<file path="src/rtl/mips_instr_encoder_if.sv">
// Request/write-port bundle for the MIPS instruction encoder.
// master = request source and IM observer, slave = encoder.
interface mips_instr_encoder_if #(
  parameter int unsigned ADDR_W = 10
);
  logic              in_valid;
  logic              in_ready;
  logic [3:0]        op;
  logic [4:0]        rs;
  logic [4:0]        rt;
  logic [4:0]        rd;
  logic [15:0]       imm;
  logic [25:0]       target;
  logic              im_we;
  logic [ADDR_W-1:0] im_addr;
  logic [31:0]       im_wdata;
  logic [ADDR_W:0]   count;
  logic              full;
  logic              err;

  modport master (
    output in_valid, op, rs, rt, rd, imm, target,
    input  in_ready, im_we, im_addr, im_wdata, count, full, err
  );

  modport slave (
    input  in_valid, op, rs, rt, rd, imm, target,
    output in_ready, im_we, im_addr, im_wdata, count, full, err
  );
endinterface

</file>
<file path="src/rtl/mips_instr_encoder.sv">
// Encodes symbolic MIPS instruction requests into 32-bit words and writes
// them sequentially into instruction memory through a registered port.
module mips_instr_encoder #(
  parameter int unsigned ADDR_W = 10,
  parameter int unsigned DEPTH  = 1024
) (
  input  logic                  clk,
  input  logic                  rst,
  input  logic                  clear,
  mips_instr_encoder_if.slave   bus
);

  localparam int unsigned CNT_W = ADDR_W + 1;

  typedef enum logic [3:0] {
    OP_ADDU  = 4'd0,
    OP_SUBU  = 4'd1,
    OP_SLT   = 4'd2,
    OP_JR    = 4'd3,
    OP_ORI   = 4'd4,
    OP_LW    = 4'd5,
    OP_SW    = 4'd6,
    OP_BEQ   = 4'd7,
    OP_LUI   = 4'd8,
    OP_J     = 4'd9,
    OP_ADDI  = 4'd10,
    OP_ADDIU = 4'd11,
    OP_JAL   = 4'd12
  } op_e;

  localparam logic [5:0] OPC_RTYPE = 6'b000000;
  localparam logic [5:0] OPC_ORI   = 6'b001101;
  localparam logic [5:0] OPC_LW    = 6'b100011;
  localparam logic [5:0] OPC_SW    = 6'b101011;
  localparam logic [5:0] OPC_BEQ   = 6'b000100;
  localparam logic [5:0] OPC_LUI   = 6'b001111;
  localparam logic [5:0] OPC_J     = 6'b000010;
  localparam logic [5:0] OPC_JAL   = 6'b000011;
  localparam logic [5:0] OPC_ADDI  = 6'b001000;
  localparam logic [5:0] OPC_ADDIU = 6'b001001;
  localparam logic [5:0] FN_ADDU   = 6'b100001;
  localparam logic [5:0] FN_SUBU   = 6'b100011;
  localparam logic [5:0] FN_SLT    = 6'b101010;
  localparam logic [5:0] FN_JR     = 6'b001000;

  logic              im_we_q,    im_we_d;
  logic [ADDR_W-1:0] im_addr_q,  im_addr_d;
  logic [31:0]       im_wdata_q, im_wdata_d;
  logic [CNT_W-1:0]  count_q,    count_d;
  logic              full_q,     full_d;
  logic              err_q,      err_d;

  logic        in_ready_c;
  logic        accept_c;
  logic        legal_c;
  logic [31:0] enc_c;

  // Combinational encode of the request fields; legal_c flags ops 0..12.
  always_comb begin
    enc_c   = '0;
    legal_c = 1'b1;
    case (bus.op)
      OP_ADDU:  enc_c = {OPC_RTYPE, bus.rs, bus.rt, bus.rd, 5'b0, FN_ADDU};
      OP_SUBU:  enc_c = {OPC_RTYPE, bus.rs, bus.rt, bus.rd, 5'b0, FN_SUBU};
      OP_SLT:   enc_c = {OPC_RTYPE, bus.rs, bus.rt, bus.rd, 5'b0, FN_SLT};
      OP_JR:    enc_c = {OPC_RTYPE, bus.rs, 15'b0, FN_JR};
      OP_ORI:   enc_c = {OPC_ORI,   bus.rs, bus.rt, bus.imm};
      OP_LW:    enc_c = {OPC_LW,    bus.rs, bus.rt, bus.imm};
      OP_SW:    enc_c = {OPC_SW,    bus.rs, bus.rt, bus.imm};
      OP_BEQ:   enc_c = {OPC_BEQ,   bus.rs, bus.rt, bus.imm};
      OP_LUI:   enc_c = {OPC_LUI,   5'b0,   bus.rt, bus.imm};
      OP_J:     enc_c = {OPC_J,     bus.target};
      OP_ADDI:  enc_c = {OPC_ADDI,  bus.rs, bus.rt, bus.imm};
      OP_ADDIU: enc_c = {OPC_ADDIU, bus.rs, bus.rt, bus.imm};
      OP_JAL:   enc_c = {OPC_JAL,   bus.target};
      default:  legal_c = 1'b0;
    endcase
  end

  assign in_ready_c = ~full_q & ~clear & ~rst;
  assign accept_c   = bus.in_valid & in_ready_c;

  // The count doubles as the write pointer; it never wraps because full
  // blocks further accepts.
  always_comb begin
    im_we_d    = 1'b0;
    im_addr_d  = im_addr_q;
    im_wdata_d = im_wdata_q;
    count_d    = count_q;
    full_d     = full_q;
    err_d      = err_q;
    if (clear) begin
      count_d = '0;
      full_d  = 1'b0;
      err_d   = 1'b0;
    end else if (accept_c) begin
      if (legal_c) begin
        im_we_d    = 1'b1;
        im_addr_d  = count_q[ADDR_W-1:0];
        im_wdata_d = enc_c;
        count_d    = count_q + CNT_W'(1);
        full_d     = (count_d == CNT_W'(DEPTH));
      end else begin
        err_d = 1'b1;
      end
    end
  end

  always_ff @(posedge clk or posedge rst) begin
    if (rst) begin
      im_we_q    <= 1'b0;
      im_addr_q  <= '0;
      im_wdata_q <= '0;
      count_q    <= '0;
      full_q     <= 1'b0;
      err_q      <= 1'b0;
    end else begin
      im_we_q    <= im_we_d;
      im_addr_q  <= im_addr_d;
      im_wdata_q <= im_wdata_d;
      count_q    <= count_d;
      full_q     <= full_d;
      err_q      <= err_d;
    end
  end

  assign bus.in_ready = in_ready_c;
  assign bus.im_we    = im_we_q;
  assign bus.im_addr  = im_addr_q;
  assign bus.im_wdata = im_wdata_q;
  assign bus.count    = count_q;
  assign bus.full     = full_q;
  assign bus.err      = err_q;

endmodule

</file>
<file path="src/flat_wrapper.sv">
// flat-port wrapper written by rule: the top's interface ports become plain ports
module mips_instr_encoder_flat 
#(
  parameter int unsigned ADDR_W = 10,
  parameter int unsigned DEPTH  = 1024
)
  (clk, rst, clear, bus_in_valid, bus_op, bus_rs, bus_rt, bus_rd, bus_imm, bus_target, bus_in_ready, bus_im_we, bus_im_addr, bus_im_wdata, bus_count, bus_full, bus_err);
  mips_instr_encoder_if #(.ADDR_W(ADDR_W)) bus_i ();
  input  logic clk;
  input  logic rst;
  input  logic clear;
  input wire logic [$bits(bus_i.in_valid)-1:0] bus_in_valid;
  input wire logic [$bits(bus_i.op)-1:0] bus_op;
  input wire logic [$bits(bus_i.rs)-1:0] bus_rs;
  input wire logic [$bits(bus_i.rt)-1:0] bus_rt;
  input wire logic [$bits(bus_i.rd)-1:0] bus_rd;
  input wire logic [$bits(bus_i.imm)-1:0] bus_imm;
  input wire logic [$bits(bus_i.target)-1:0] bus_target;
  output wire logic [$bits(bus_i.in_ready)-1:0] bus_in_ready;
  output wire logic [$bits(bus_i.im_we)-1:0] bus_im_we;
  output wire logic [$bits(bus_i.im_addr)-1:0] bus_im_addr;
  output wire logic [$bits(bus_i.im_wdata)-1:0] bus_im_wdata;
  output wire logic [$bits(bus_i.count)-1:0] bus_count;
  output wire logic [$bits(bus_i.full)-1:0] bus_full;
  output wire logic [$bits(bus_i.err)-1:0] bus_err;
  assign bus_i.in_valid = bus_in_valid;
  assign bus_i.op = bus_op;
  assign bus_i.rs = bus_rs;
  assign bus_i.rt = bus_rt;
  assign bus_i.rd = bus_rd;
  assign bus_i.imm = bus_imm;
  assign bus_i.target = bus_target;
  assign bus_in_ready = bus_i.in_ready;
  assign bus_im_we = bus_i.im_we;
  assign bus_im_addr = bus_i.im_addr;
  assign bus_im_wdata = bus_i.im_wdata;
  assign bus_count = bus_i.count;
  assign bus_full = bus_i.full;
  assign bus_err = bus_i.err;
  mips_instr_encoder #(.ADDR_W(ADDR_W), .DEPTH(DEPTH)) u_core (.clk(clk), .rst(rst), .clear(clear), .bus(bus_i));
endmodule
</file>
<file path="config.mk">
export PLATFORM = ihp-sg13g2
export DESIGN_NAME = mips_instr_encoder_flat
export DESIGN_NICKNAME = d
export VERILOG_FILES = /design/src/rtl/mips_instr_encoder_if.sv /design/src/rtl/mips_instr_encoder.sv /design/src/flat_wrapper.sv
export SDC_FILE = /design/constraint.sdc
export NUM_CORES = 1
export LEC_CHECK = 0
export BUFFER_PORTS_ARGS = -buffer_cell sg13g2_buf_2
export CORE_MARGIN = 20
export CORE_UTILIZATION = 54
export CTS_CLUSTER_DIAMETER = 30
export DETAILED_ROUTE_END_ITERATION = 10
export PLACE_DENSITY = 0.95
export SLEW_MARGIN = 20
export SYNTH_ARGS = -nofsm -noshare
export SYNTH_HDL_FRONTEND = slang
export SYNTH_SLANG_ARGS = --single-unit
</file>
<file path="constraint.sdc">
create_clock -name clk -period 3.6 [get_ports clk]
set_input_delay 0.72 -clock clk [delete_from_list [all_inputs] [get_ports clk]]
set_output_delay 0.72 -clock clk [all_outputs]
set_load 0.03 [all_outputs]
</file>
After elaboration in Yosys (flattened, before gate mapping). Cells that the tools add are included.

Bits in registers: 56. Input port bits: 65. Output and inout port bits: 57. Logic and storage cells: 48.

Add/sub/neg operators: 1. Equality and inequality tests: 14. Mux-type cells: 14. Bitwise operators: 6. Reductions and logical operators: 7.

Operator list (count): $pmux 32 s13 (1); $mux 11 (3); $eq 4x4->1 const B (5); $eq 4x3->1 const B (4); $reduce_or 13->1 (1); $add 11x1->11 const B (1); $eq 11x11->1 const B (1); $mux 1 (10); $eq 4x2->1 const B (2); $eq 4x1->1 const B (1); $logic_not 4->1 (1); $reduce_and 2->1 (2); $reduce_bool 2->1 (2); $and 1x1->1 (3); $not 1->1 (3); $reduce_and 3->1 (1); $ne 2x2->1 const B (1).

Depth between registers and ports, before layout. Gate-level depths: netlist (run 1).

Word-level depth: 6. Gate-level depth with buffers: 8.

Least setup slack after synthesis (run 1). OpenSTA, ideal clock, no wires.

Kind: input to register. Start: input clear. End: register u_core.im_wdata_q[3] (netlist: u_core.bus.im_wdata[3]). Data arrival time: 1.552 ns. Required time: 3.470 ns. Setup slack: 1.918 ns. Cell stages on the path: 7. Path buffers: 2. Cell sequence: nor3_2 -> and2_1 -> buf_8 -> nand2_2 -> buf_4 -> a221oi_1 -> a22oi_1.

Longest elaborated chain between the ends: 5.

Ends and longest elaborated chain: start, declared (RTL line flat_wrapper.sv:11) `input logic clear;`; $not 1->1 (no source line) *; $and 1x1->1 (2 in series) (RTL line mips_instr_encoder.sv:80) `assign in_ready_c = ~full_q & ~clear & ~rst;`; $and 1x1->1 (RTL line mips_instr_encoder.sv:81) `assign accept_c = bus.in_valid & in_ready_c;`; $reduce_and 3->1 (no source line) *; end signal, assigned (RTL line mips_instr_encoder.sv:120) `im_wdata_q <= im_wdata_d;`; end, declared (RTL line mips_instr_encoder.sv:48) `logic [31:0] im_wdata_q, im_wdata_d;`.

Every way passes the cells marked *; elsewhere a longest branch is shown, timed or not. A chain may end at the register's enable or synchronous reset.

Worst setup path after layout (run 1).
Start: input clear. End: register u_core.im_wdata_q[8] (netlist: u_core.bus.im_wdata[8]).

The elaborated chain is that of the path after synthesis.

==> impl_metrics.tcl, run 1 <==
set metrics [dict create \
    leakage_nw 216 \
    cts-root-buf "buf_4" \
    ir_drop_uv 2810 \
    routabilityCongestion 0.625 \
    yosysWarnings 1 \
    drv_fanout 0 \
    tns_ns 0 \
    area_delta_synth_final_pct 23.6 \
    postSynthAreaPerCell_um2 17.3 \
    rsz0062_at_grt "false" \
    grt_pass1_wl_um 18400 \
    yosysUniqueCellTypes 36 \
    drc 0 \
    syn_area_um2 5110 \
    ctsHoldBuffers 0 \
    utilization 0.690 \
    netlist_instances 295 \
    h-tree-depth 3 \
    relSlewSlack 0.844 \
    initial_core_util 0.558 \
    fin_crit_sh 0.541 \
    wl_um 12100 \
    finalSetupViolations 0 \
    fin_crit_ns 1.95 \
    cts_buffers 9 \
    hold_ws_ns 0.290 \
    hold_viol 0 \
    start_kind "input port" \
    tightest_slew_ns 0.391 \
    fin_worst_skew_ns 0.00539 \
    cts.path.max_buffers 2 \
    dr_total_vias 2652 \
    dieArea_um2 18900 \
    io_buffer_count 120 \
    pin_count 122 \
    synth-seq-area-share 0.527 \
    floorplan.tapcells 0 \
    layout-drive-gt1-share 0.317 \
    postRouteAntennaNets 0 \
    final_common_cell "buf_2" \
    clkSinkCount 55 \
    grt_max_degree 9 \
    syn_nets 360 \
    grt_remaining_overflow 0 \
    core_area_um2 9160 \
    fp.dieW_um 137 \
    grt_pass1_vias 2678 \
    die_height_um 137 \
    cts_setup_buffers 0 \
    p_per_area_nw_per_um2 223 \
    grt_util_all_layers 0.0870 \
    clk_pin_slew_ns 0.04 \
    hpwlAfterDp_um 10200 \
    crit_type "input port to flip-flop" \
    ys_seq_elements 55 \
    antennaDiodeCount 0 \
    outcome "complete, no violations" \
    via_per_inst 6.08 \
    layout_common_cells "buf_2 (120), dfrbpq_1 (55), nor2_1 (36)" \
    crit_arrival_ns 2.05 \
    worstPathRequired_ns 3.70 \
    insertion_delay_ns 0.23 \
    std_cell_rows 25 \
    detail_route.first_pass.iterations 4 \
    hold_class "flip-flop to flip-flop" \
    max_freq_mhz 514 \
    nets 502 \
    drv_slew 0 \
    cts_tree "done" \
    wire_per_inst_um 27.7 \
    cp_max_fo 8 \
    max_cap_violations 0 \
    cp-end-kind "flip-flop" \
    antenna_found_initial 0 \
    drtIter0Drc 162 \
    cts-resized-gates 0 \
]
==> layer usage <==
layer | wire [um] | global-route usage | up-vias | share of wire
Metal5 | 0 | 0 | - | 0
Metal4 | 344 | 0.000493 | 0 | 0.028
Metal3 | 5820 | 0.143 | 81 | 0.48
Metal2 | 5930 | 0.213 | 1201 | 0.49
Metal1 | - | - | 1370 | -
==> worst paths after layout <==
kind / start / end / depth (start not counted) / slack [ns]
max in group asynchronous: rst / u_core.bus.im_wdata[17] / 5 / 2.11
min in group asynchronous: rst / u_core.bus.full / 2 / 0.80
min: u_core.bus.im_wdata[29] / u_core.bus.im_wdata[29] / 2 / 0.29
min reg2reg: u_core.bus.im_wdata[29] / u_core.bus.im_wdata[29] / 2 / 0.29
max: clear / u_core.bus.im_wdata[8] / 10 / 1.65
max reg2reg: u_core.bus.full / u_core.bus.im_wdata[8] / 9 / 2.04
==> cell usage after synthesis (all sizes together) <==
master	n	area [um^2]
a21o	10	129
a21oi	32	296
a221oi	5	72.6
a22oi	27	293
and2	5	45.4
and3	1	12.7
and4	1	14.5
buf	20	245
dfrbpq	55	2690
inv	10	59.9
mux2	9	163
nand2	19	145
nand2b	10	90.7
nand3	7	63.5
nand3b	3	38.1
nand4	7	76.2
nor2	37	272
nor2b	4	39.9
nor3	5	59.9
nor4	1	10.9
o21ai	15	136
or2	2	18.1
or4	1	14.5
tielo	1	7.26
xnor2	5	72.6
xor2	3	43.5
==> logic make-up (layout without fill, tap and decap cells) <==
| kind of cell | count (synthesis) | after routing | synth area share |
|---|---|---|---|
| simple gates | 103 | 103 | 0.176 |
| compound gates | 89 | 89 | 0.181 |
| flops | 55 | 55 | 0.527 |
| buf+inv | 30 | 171 | 0.0596 |
| mux | 9 | 9 | 0.0319 |
| xor+xnor | 8 | 8 | 0.0227 |
| other cells | 1 | 1 | 0.00142 |
==> worst max-delay path: stages <==
cell,delay [ns]
buf_2,0.09
nor3_2,0.14
and2_1,0.20
nand2_2,0.21
inv_4,0.04
buf_1,0.16
buf_1,0.18
buf_1,0.17
nor2_1,0.06
a21oi_1,0.07
==> registers in the layout (all words and copies together), names as in the netlist <==
| name | cells |
|---|---|
| u_core.bus.full | 1 |
| u_core.bus.err | 1 |
| u_core.bus.im_addr | 10 |
| u_core.bus.count | 11 |
| u_core.bus.im_wdata | 31 |
| u_core.bus.im_we | 1 |
==> through the flow <==
stage	setup slack [ns]	instances	power, mW	cell area (um^2)
finish	1.65	436	1.41	6320
global route	1.55	436	1.46	6320
CTS	1.68	436	1.42	6320
detailed placement	1.43	426	1.21	6180
global placement	1.55	426	1.20	6180
floorplan	1.71	295	1.10	5110
==> report_power, final <==
part	total (mW)	internal [mW]	switching, mW
registers	0.934	0.909	0.0242
clock network	0.214	0.0930	0.121
logic	0.264	0.0979	0.166
==> area by class of cell <==
cell class	instances	area [um^2]
Inverter	10	59.9
Sequential cell	55	2690
Multi-Input combinational cell	209	2110
Clock inverter	1	5.44
Clock buffer	9	131
Timing Repair Buffer	151	1310
Tie cell	1	7.26
Fill cell	443	2840
Power figures use the tool's default switching activity.
==> run 2: changes to the inputs <==
ABC_AREA = 1   (was default)
CORE_UTILIZATION = 49   (was 54)
PLACE_DENSITY = 0.9   (was 0.95)
clock period = 1.85 ns   (was 3.6 ns; I/O delays follow)
==> run 2 against run 1 <==
Critical path depth decreased by 1. Final cell count is 0.92% lower. Clock power increased by 98%. Via count down 6.6%. First-iteration DRC count is 1.2% lower. Clock skew decreased by 0.0017 ns. Hold slack better by 0.0083 ns. Synthesized area down 7.2%. Sequential power rose by 96%. Utilization shrank 4.1 points. Highest routed layer unchanged.
==> impl_metrics.tcl, run 2 <==
set metrics [dict create \
    outcome "complete, no violations" \
    hold_viol 0 \
    hold_class "flip-flop to flip-flop" \
    clkSinkCount 55 \
    wire_per_inst_um 26.3 \
    netlist_instances 287 \
    syn_nets 352 \
    p_per_area_nw_per_um2 461 \
    fin_worst_skew_ns 0.00370 \
    crit_arrival_ns 1.49 \
    layout_setup_ws_ns 0.467 \
    ys.flop_type "dfrbpq_1" \
    tightest_slew_ns 0.284 \
    finalSetupViolations 0 \
    drv_fanout 0 \
    clk_pin_slew_ns 0.05 \
    postRouteAntennaNets 0 \
    leakage_nw 238 \
    routabilityCongestion 0.559 \
    fp.dieW_um 138 \
    io_buffer_count 120 \
    grt_pass1_vias 2532 \
    yosys.area.top_type "dfrbpq_1" \
    cts-resized-gates 0 \
    grt_util_all_layers 0.0795 \
    cts_setup_buffers 0 \
    drtIter0Drc 160 \
    die_height_um 138 \
    floorplan.tapcells 0 \
    antennaDiodeCount 0 \
    cp_max_fo 7 \
    core_area_um2 9250 \
    multiInputGateArea_um2 1670 \
    insertion_delay_ns 0.24 \
    cts.path.max_buffers 2 \
    regArea_um2 2690 \
    yosysUniqueCellTypes 27 \
    grt_pass1_wl_um 17100 \
    max_cap_violations 0 \
    ys_seq_elements 55 \
    worstPathRequired_ns 1.95 \
    cts_tree "done" \
    final_common_cell "buf_2" \
    antenna_found_initial 0 \
    syn_area_um2 4750 \
    grt_max_degree 9 \
    std_cell_rows 25 \
    ctsHoldBuffers 0 \
    max_freq_mhz 723 \
    start_kind "input port" \
    utilization 0.649 \
    drv_slew 0 \
    crit_path_top_delay_cell "buf_1" \
    rsz0062_at_grt "false" \
    drc 0 \
    synth.area.top_cells "dfrbpq_1 (57%), a22oi_1 (7.5%), a21oi_1 (7.1%)" \
    post-place-ws_ns 0.223 \
    place_area_um2 5870 \
    hpwlAfterDp_um 9510 \
    initial_core_util 0.513 \
    detail_route.first_pass.iterations 4 \
    cp-end-kind "flip-flop" \
    layout-drive-gt1-share 0.317 \
    yosysWarnings 1 \
    slowest_delay_ns 0.21 \
    path_buf_inv 2 \
    tns_ns 0 \
    fin_crit_ns 1.38 \
    crit_family "simple AND/OR/NAND/NOR gates" \
    layout_common_cells "buf_2 (121), dfrbpq_1 (55), a21oi_1 (37)" \
    cpMostUsedCell "nor2_1" \
    h-tree-depth 3 \
    nets 498 \
    fillCellCount 468 \
    ir_drop_uv 5490 \
    dieArea_um2 19200 \
    design_area_um2 6000 \
    cts-root-buf "buf_4" \
    postSynthAreaPerCell_um2 16.5 \
    largest_reg_flops 31 \
    cts_buffers 9 \
    fin_crit_sh 0.747 \
    synth_top_area_frac 0.568 \
    crit_type "input port to flip-flop" \
    hold_ws_ns 0.298 \
    grt_remaining_overflow 0 \
    area_delta_synth_final_pct 26.5 \
    synth.most_common_cell "dfrbpq_1" \
    dr_total_vias 2477 \
    relSlewSlack 0.887 \
    wl_um 11400 \
    via_per_inst 5.73 \
    path_cells "buf_2 > nor2_1 > nor2_1 > nor2_2 > buf_1 > nand2_1 > nor2_1 > nor2_1 > nor3_1" \
    synth_common_cells "dfrbpq_1 (55), a21oi_1 (37), inv_1 (35), nor2_1 (35), a22oi_1 (33)" \
    synth-seq-area-share 0.568 \
    pin_count 122 \
]
run 2: worst paths after layout:
kind	startpoint	to	slack, ns	depth (start not counted)
setup / recovery	bus_op[0]	u_core.bus.count[3]	0.47	9
hold / removal	u_core.bus.im_wdata[1]	u_core.bus.im_wdata[1]	0.30	2
setup reg to reg	u_core.bus.full	u_core.bus.count[3]	0.55	8
hold reg to reg	u_core.bus.im_wdata[1]	u_core.bus.im_wdata[1]	0.30	2
max in group asynchronous	rst	u_core.bus.im_wdata[1]	0.86	4
min in group asynchronous	rst	u_core.bus.im_addr[2]	0.47	2
run 2: where the power goes:
group | total, mW | switching, mW | internal, mW
Clock | 0.423 | 0.242 | 0.181
Combinational | 0.512 | 0.323 | 0.189
Sequential | 1.83 | 0.0502 | 1.78
run 2: kinds of logic (layout without fill, tap and decap cells):
logic type | Yosys count | count (layout) | share of synthesized area
mux | 5 | 5 | 0.0191
xor+xnor | 1 | 1 | 0.00306
simple gates | 99 | 99 | 0.169
other cells | 1 | 1 | 0.00153
flops | 55 | 55 | 0.568
compound gates | 77 | 77 | 0.161
buf+inv | 49 | 194 | 0.0784
run 2: tightest hold or removal path: cells and delay by family (launching register included):
kind,cells,cell delay [ns]
compound gates,1,0.05
buf+inv,1,0.03
flops,1,0.19
run 2: per-layer routing:
metal,routed length [um],GRT usage,vias up,share of wire
Metal5,0,0,-,0
Metal4,186,0.00193,0,0.016
Metal3,5080,0.129,41,0.45
Metal2,6110,0.196,1134,0.54
Metal1,-,-,1302,-
run 2: final cells by class:
class                   count  share of cell area
multi-input cells         182               0.279
clock inverters             1            0.000907
clock buffers               9              0.0218
flip-flops and latches     55               0.449
repair buffers            148               0.216
tie cells                   1             0.00121
inverters                  36              0.0330
run 2: stage by stage:
step                power, mW  cells
floorplan                2.14    287
global placement         2.36    422
detailed placement       2.37    422
CTS                      2.79    432
global route             2.86    432
finish                   2.77    432
==> run 3: changes to the inputs <==
clock period = 1.3 ns   (was 1.85 ns; I/O delays follow)
==> run 3 against run 2 <==
Sequential share of layout area down 1.1 points. Hold slack got worse by 0.12 ns. Flip-flop and latch count did not move. Highest routed layer unchanged.
==> impl_metrics.tcl, run 3 (synthesis results as in run 2) <==
set metrics [dict create \
    grt_pass1_wl_um 17300 \
    crit_arrival_ns 1.26 \
    grt_remaining_overflow 0 \
    wl_um 11500 \
    fin_worst_skew_ns 0.00596 \
    worstPathRequired_ns 1.41 \
    fin_crit_ns 1.15 \
    dr_total_vias 2594 \
    dp_cells 437 \
    layout_common_cells "buf_2 (124), dfrbpq_1 (55), a21oi_1 (37)" \
    cts-root-buf "buf_4" \
    grt_util_all_layers 0.0811 \
    max_freq_mhz 869 \
    routabilityCongestion 0.572 \
    final_common_cell "buf_2" \
    min_from "bus_rt[2]" \
    io_buffer_count 120 \
    r2r_slack_ns 0.15 \
    finalSetupViolations 0 \
    antenna_found_initial 0 \
    tightest_slew_ns 0.283 \
    ir_drop_uv 6640 \
    power_mw 3.95 \
    die_height_um 138 \
    via_per_inst 5.80 \
    drv_fanout 0 \
    cp-end-kind "flip-flop" \
    design_area_um2 6160 \
    max_cap_violations 0 \
    hold_class "input port to flip-flop" \
    fin_crit_sh 0.885 \
    clkSinkCount 55 \
    start_kind "flip-flop" \
    grt_pass1_vias 2611 \
    leakage_nw 233 \
    r2r_end "u_core.bus.count[5]" \
    wire_per_inst_um 25.7 \
    antennaDiodeCount 0 \
    cp_max_fo 8 \
    postRouteAntennaNets 0 \
    cts_tree "done" \
    hpwlAfterDp_um 9700 \
    cts_buffers 9 \
    multiInputGateArea_um2 1670 \
    largest_reg_flops 31 \
    p_per_area_nw_per_um2 642 \
    layout-drive-gt1-share 0.322 \
    initial_core_util 0.513 \
    cts-resized-gates 0 \
    std_cell_rows 25 \
    pin_count 122 \
    relSlewSlack 0.887 \
    insertion_delay_ns 0.24 \
    outcome "complete, no violations" \
    crit_type "flip-flop to flip-flop" \
    hold_viol 0 \
    h-tree-depth 3 \
    grt_max_degree 9 \
    dieArea_um2 19200 \
    regArea_um2 2690 \
    drv_slew 0 \
    place_area_um2 6020 \
    fillCellCount 459 \
    rsz0062_at_grt "false" \
    cts_setup_buffers 0 \
    final_cell_count_no_fill 447 \
    utilization 0.665 \
    ctsHoldBuffers 0 \
    clk_pin_slew_ns 0.05 \
    hold_end "u_core.bus.im_wdata[18]" \
    worstReg2RegStart "u_core.bus.full" \
    floorplan.tapcells 0 \
    reg2regPathDepth 8 \
    core_area_um2 9250 \
    drtIter0Drc 168 \
    detail_route.first_pass.iterations 5 \
    area_delta_synth_final_pct 29.7 \
    fp.dieW_um 138 \
    drc 0 \
    cts.path.max_buffers 2 \
    nets 513 \
    worstHoldPathCells 3 \
]
[run 3: how the worst max path moves through the flow]
stage	from	cells after the start	slack [ns]	to
after floorplan	clear	8	0.18	u_core.bus.count[7]
after global placement	bus_op[3]	9	0.02	u_core.bus.im_wdata[20]
after detailed placement	bus_op[3]	9	-0.02	u_core.bus.im_wdata[16]
after CTS	u_core.bus.full	8	0.17	u_core.bus.im_wdata[8]
after global routing	u_core.bus.full	8	0.08	u_core.bus.count[5]
final	u_core.bus.full	8	0.15	u_core.bus.count[5]
[run 3: final cells by class]
cell class / count / share of cell area
clock inverter: 1 / 0.000884
timing repair buffer: 163 / 0.235
tie: 1 / 0.00118
multi-input combinational: 182 / 0.272
sequential: 55 / 0.438
clock buffer: 9 / 0.0212
inverter: 36 / 0.0324
[run 3: through the flow]
step | TNS, ns | setup slack [ns] | hold slack [ns]
global route | 0 | 0.0775 | 0.170
global placement | 0 | 0.0243 | 0.278
floorplan | 0 | 0.184 | 0.352
finish | 0 | 0.149 | 0.181
CTS | 0 | 0.171 | 0.170
detailed placement | -0.0680 | -0.0244 | 0.282
[run 3: per-layer routing]
| layer | vias to the layer above | track usage | routed length [um] | share of wire |
|---|---|---|---|---|
| Metal5 | - | 0 | 0 | 0 |
| Metal4 | 0 | 0.00314 | 452 | 0.039 |
| Metal3 | 82 | 0.120 | 4890 | 0.42 |
| Metal2 | 1173 | 0.214 | 6170 | 0.54 |
| Metal1 | 1339 | - | - | - |
[run 3: worst max-delay path: stages (launching register included)]
cell and delay (ns):
dfrbpq_1 0.20, inv_1 0.06, nand3_1 0.12, nor2_2 0.14
buf_8 0.12, nand2_1 0.11, nor2_2 0.12, nand2_1 0.09
a21oi_1 0.08
[run 3: report_power, final]
group          total, mW  switching, mW  internal [mW]
combinational      0.742          0.462          0.280
clock              0.599          0.341          0.257
sequential          2.61         0.0722           2.54
total               3.95          0.875           3.08
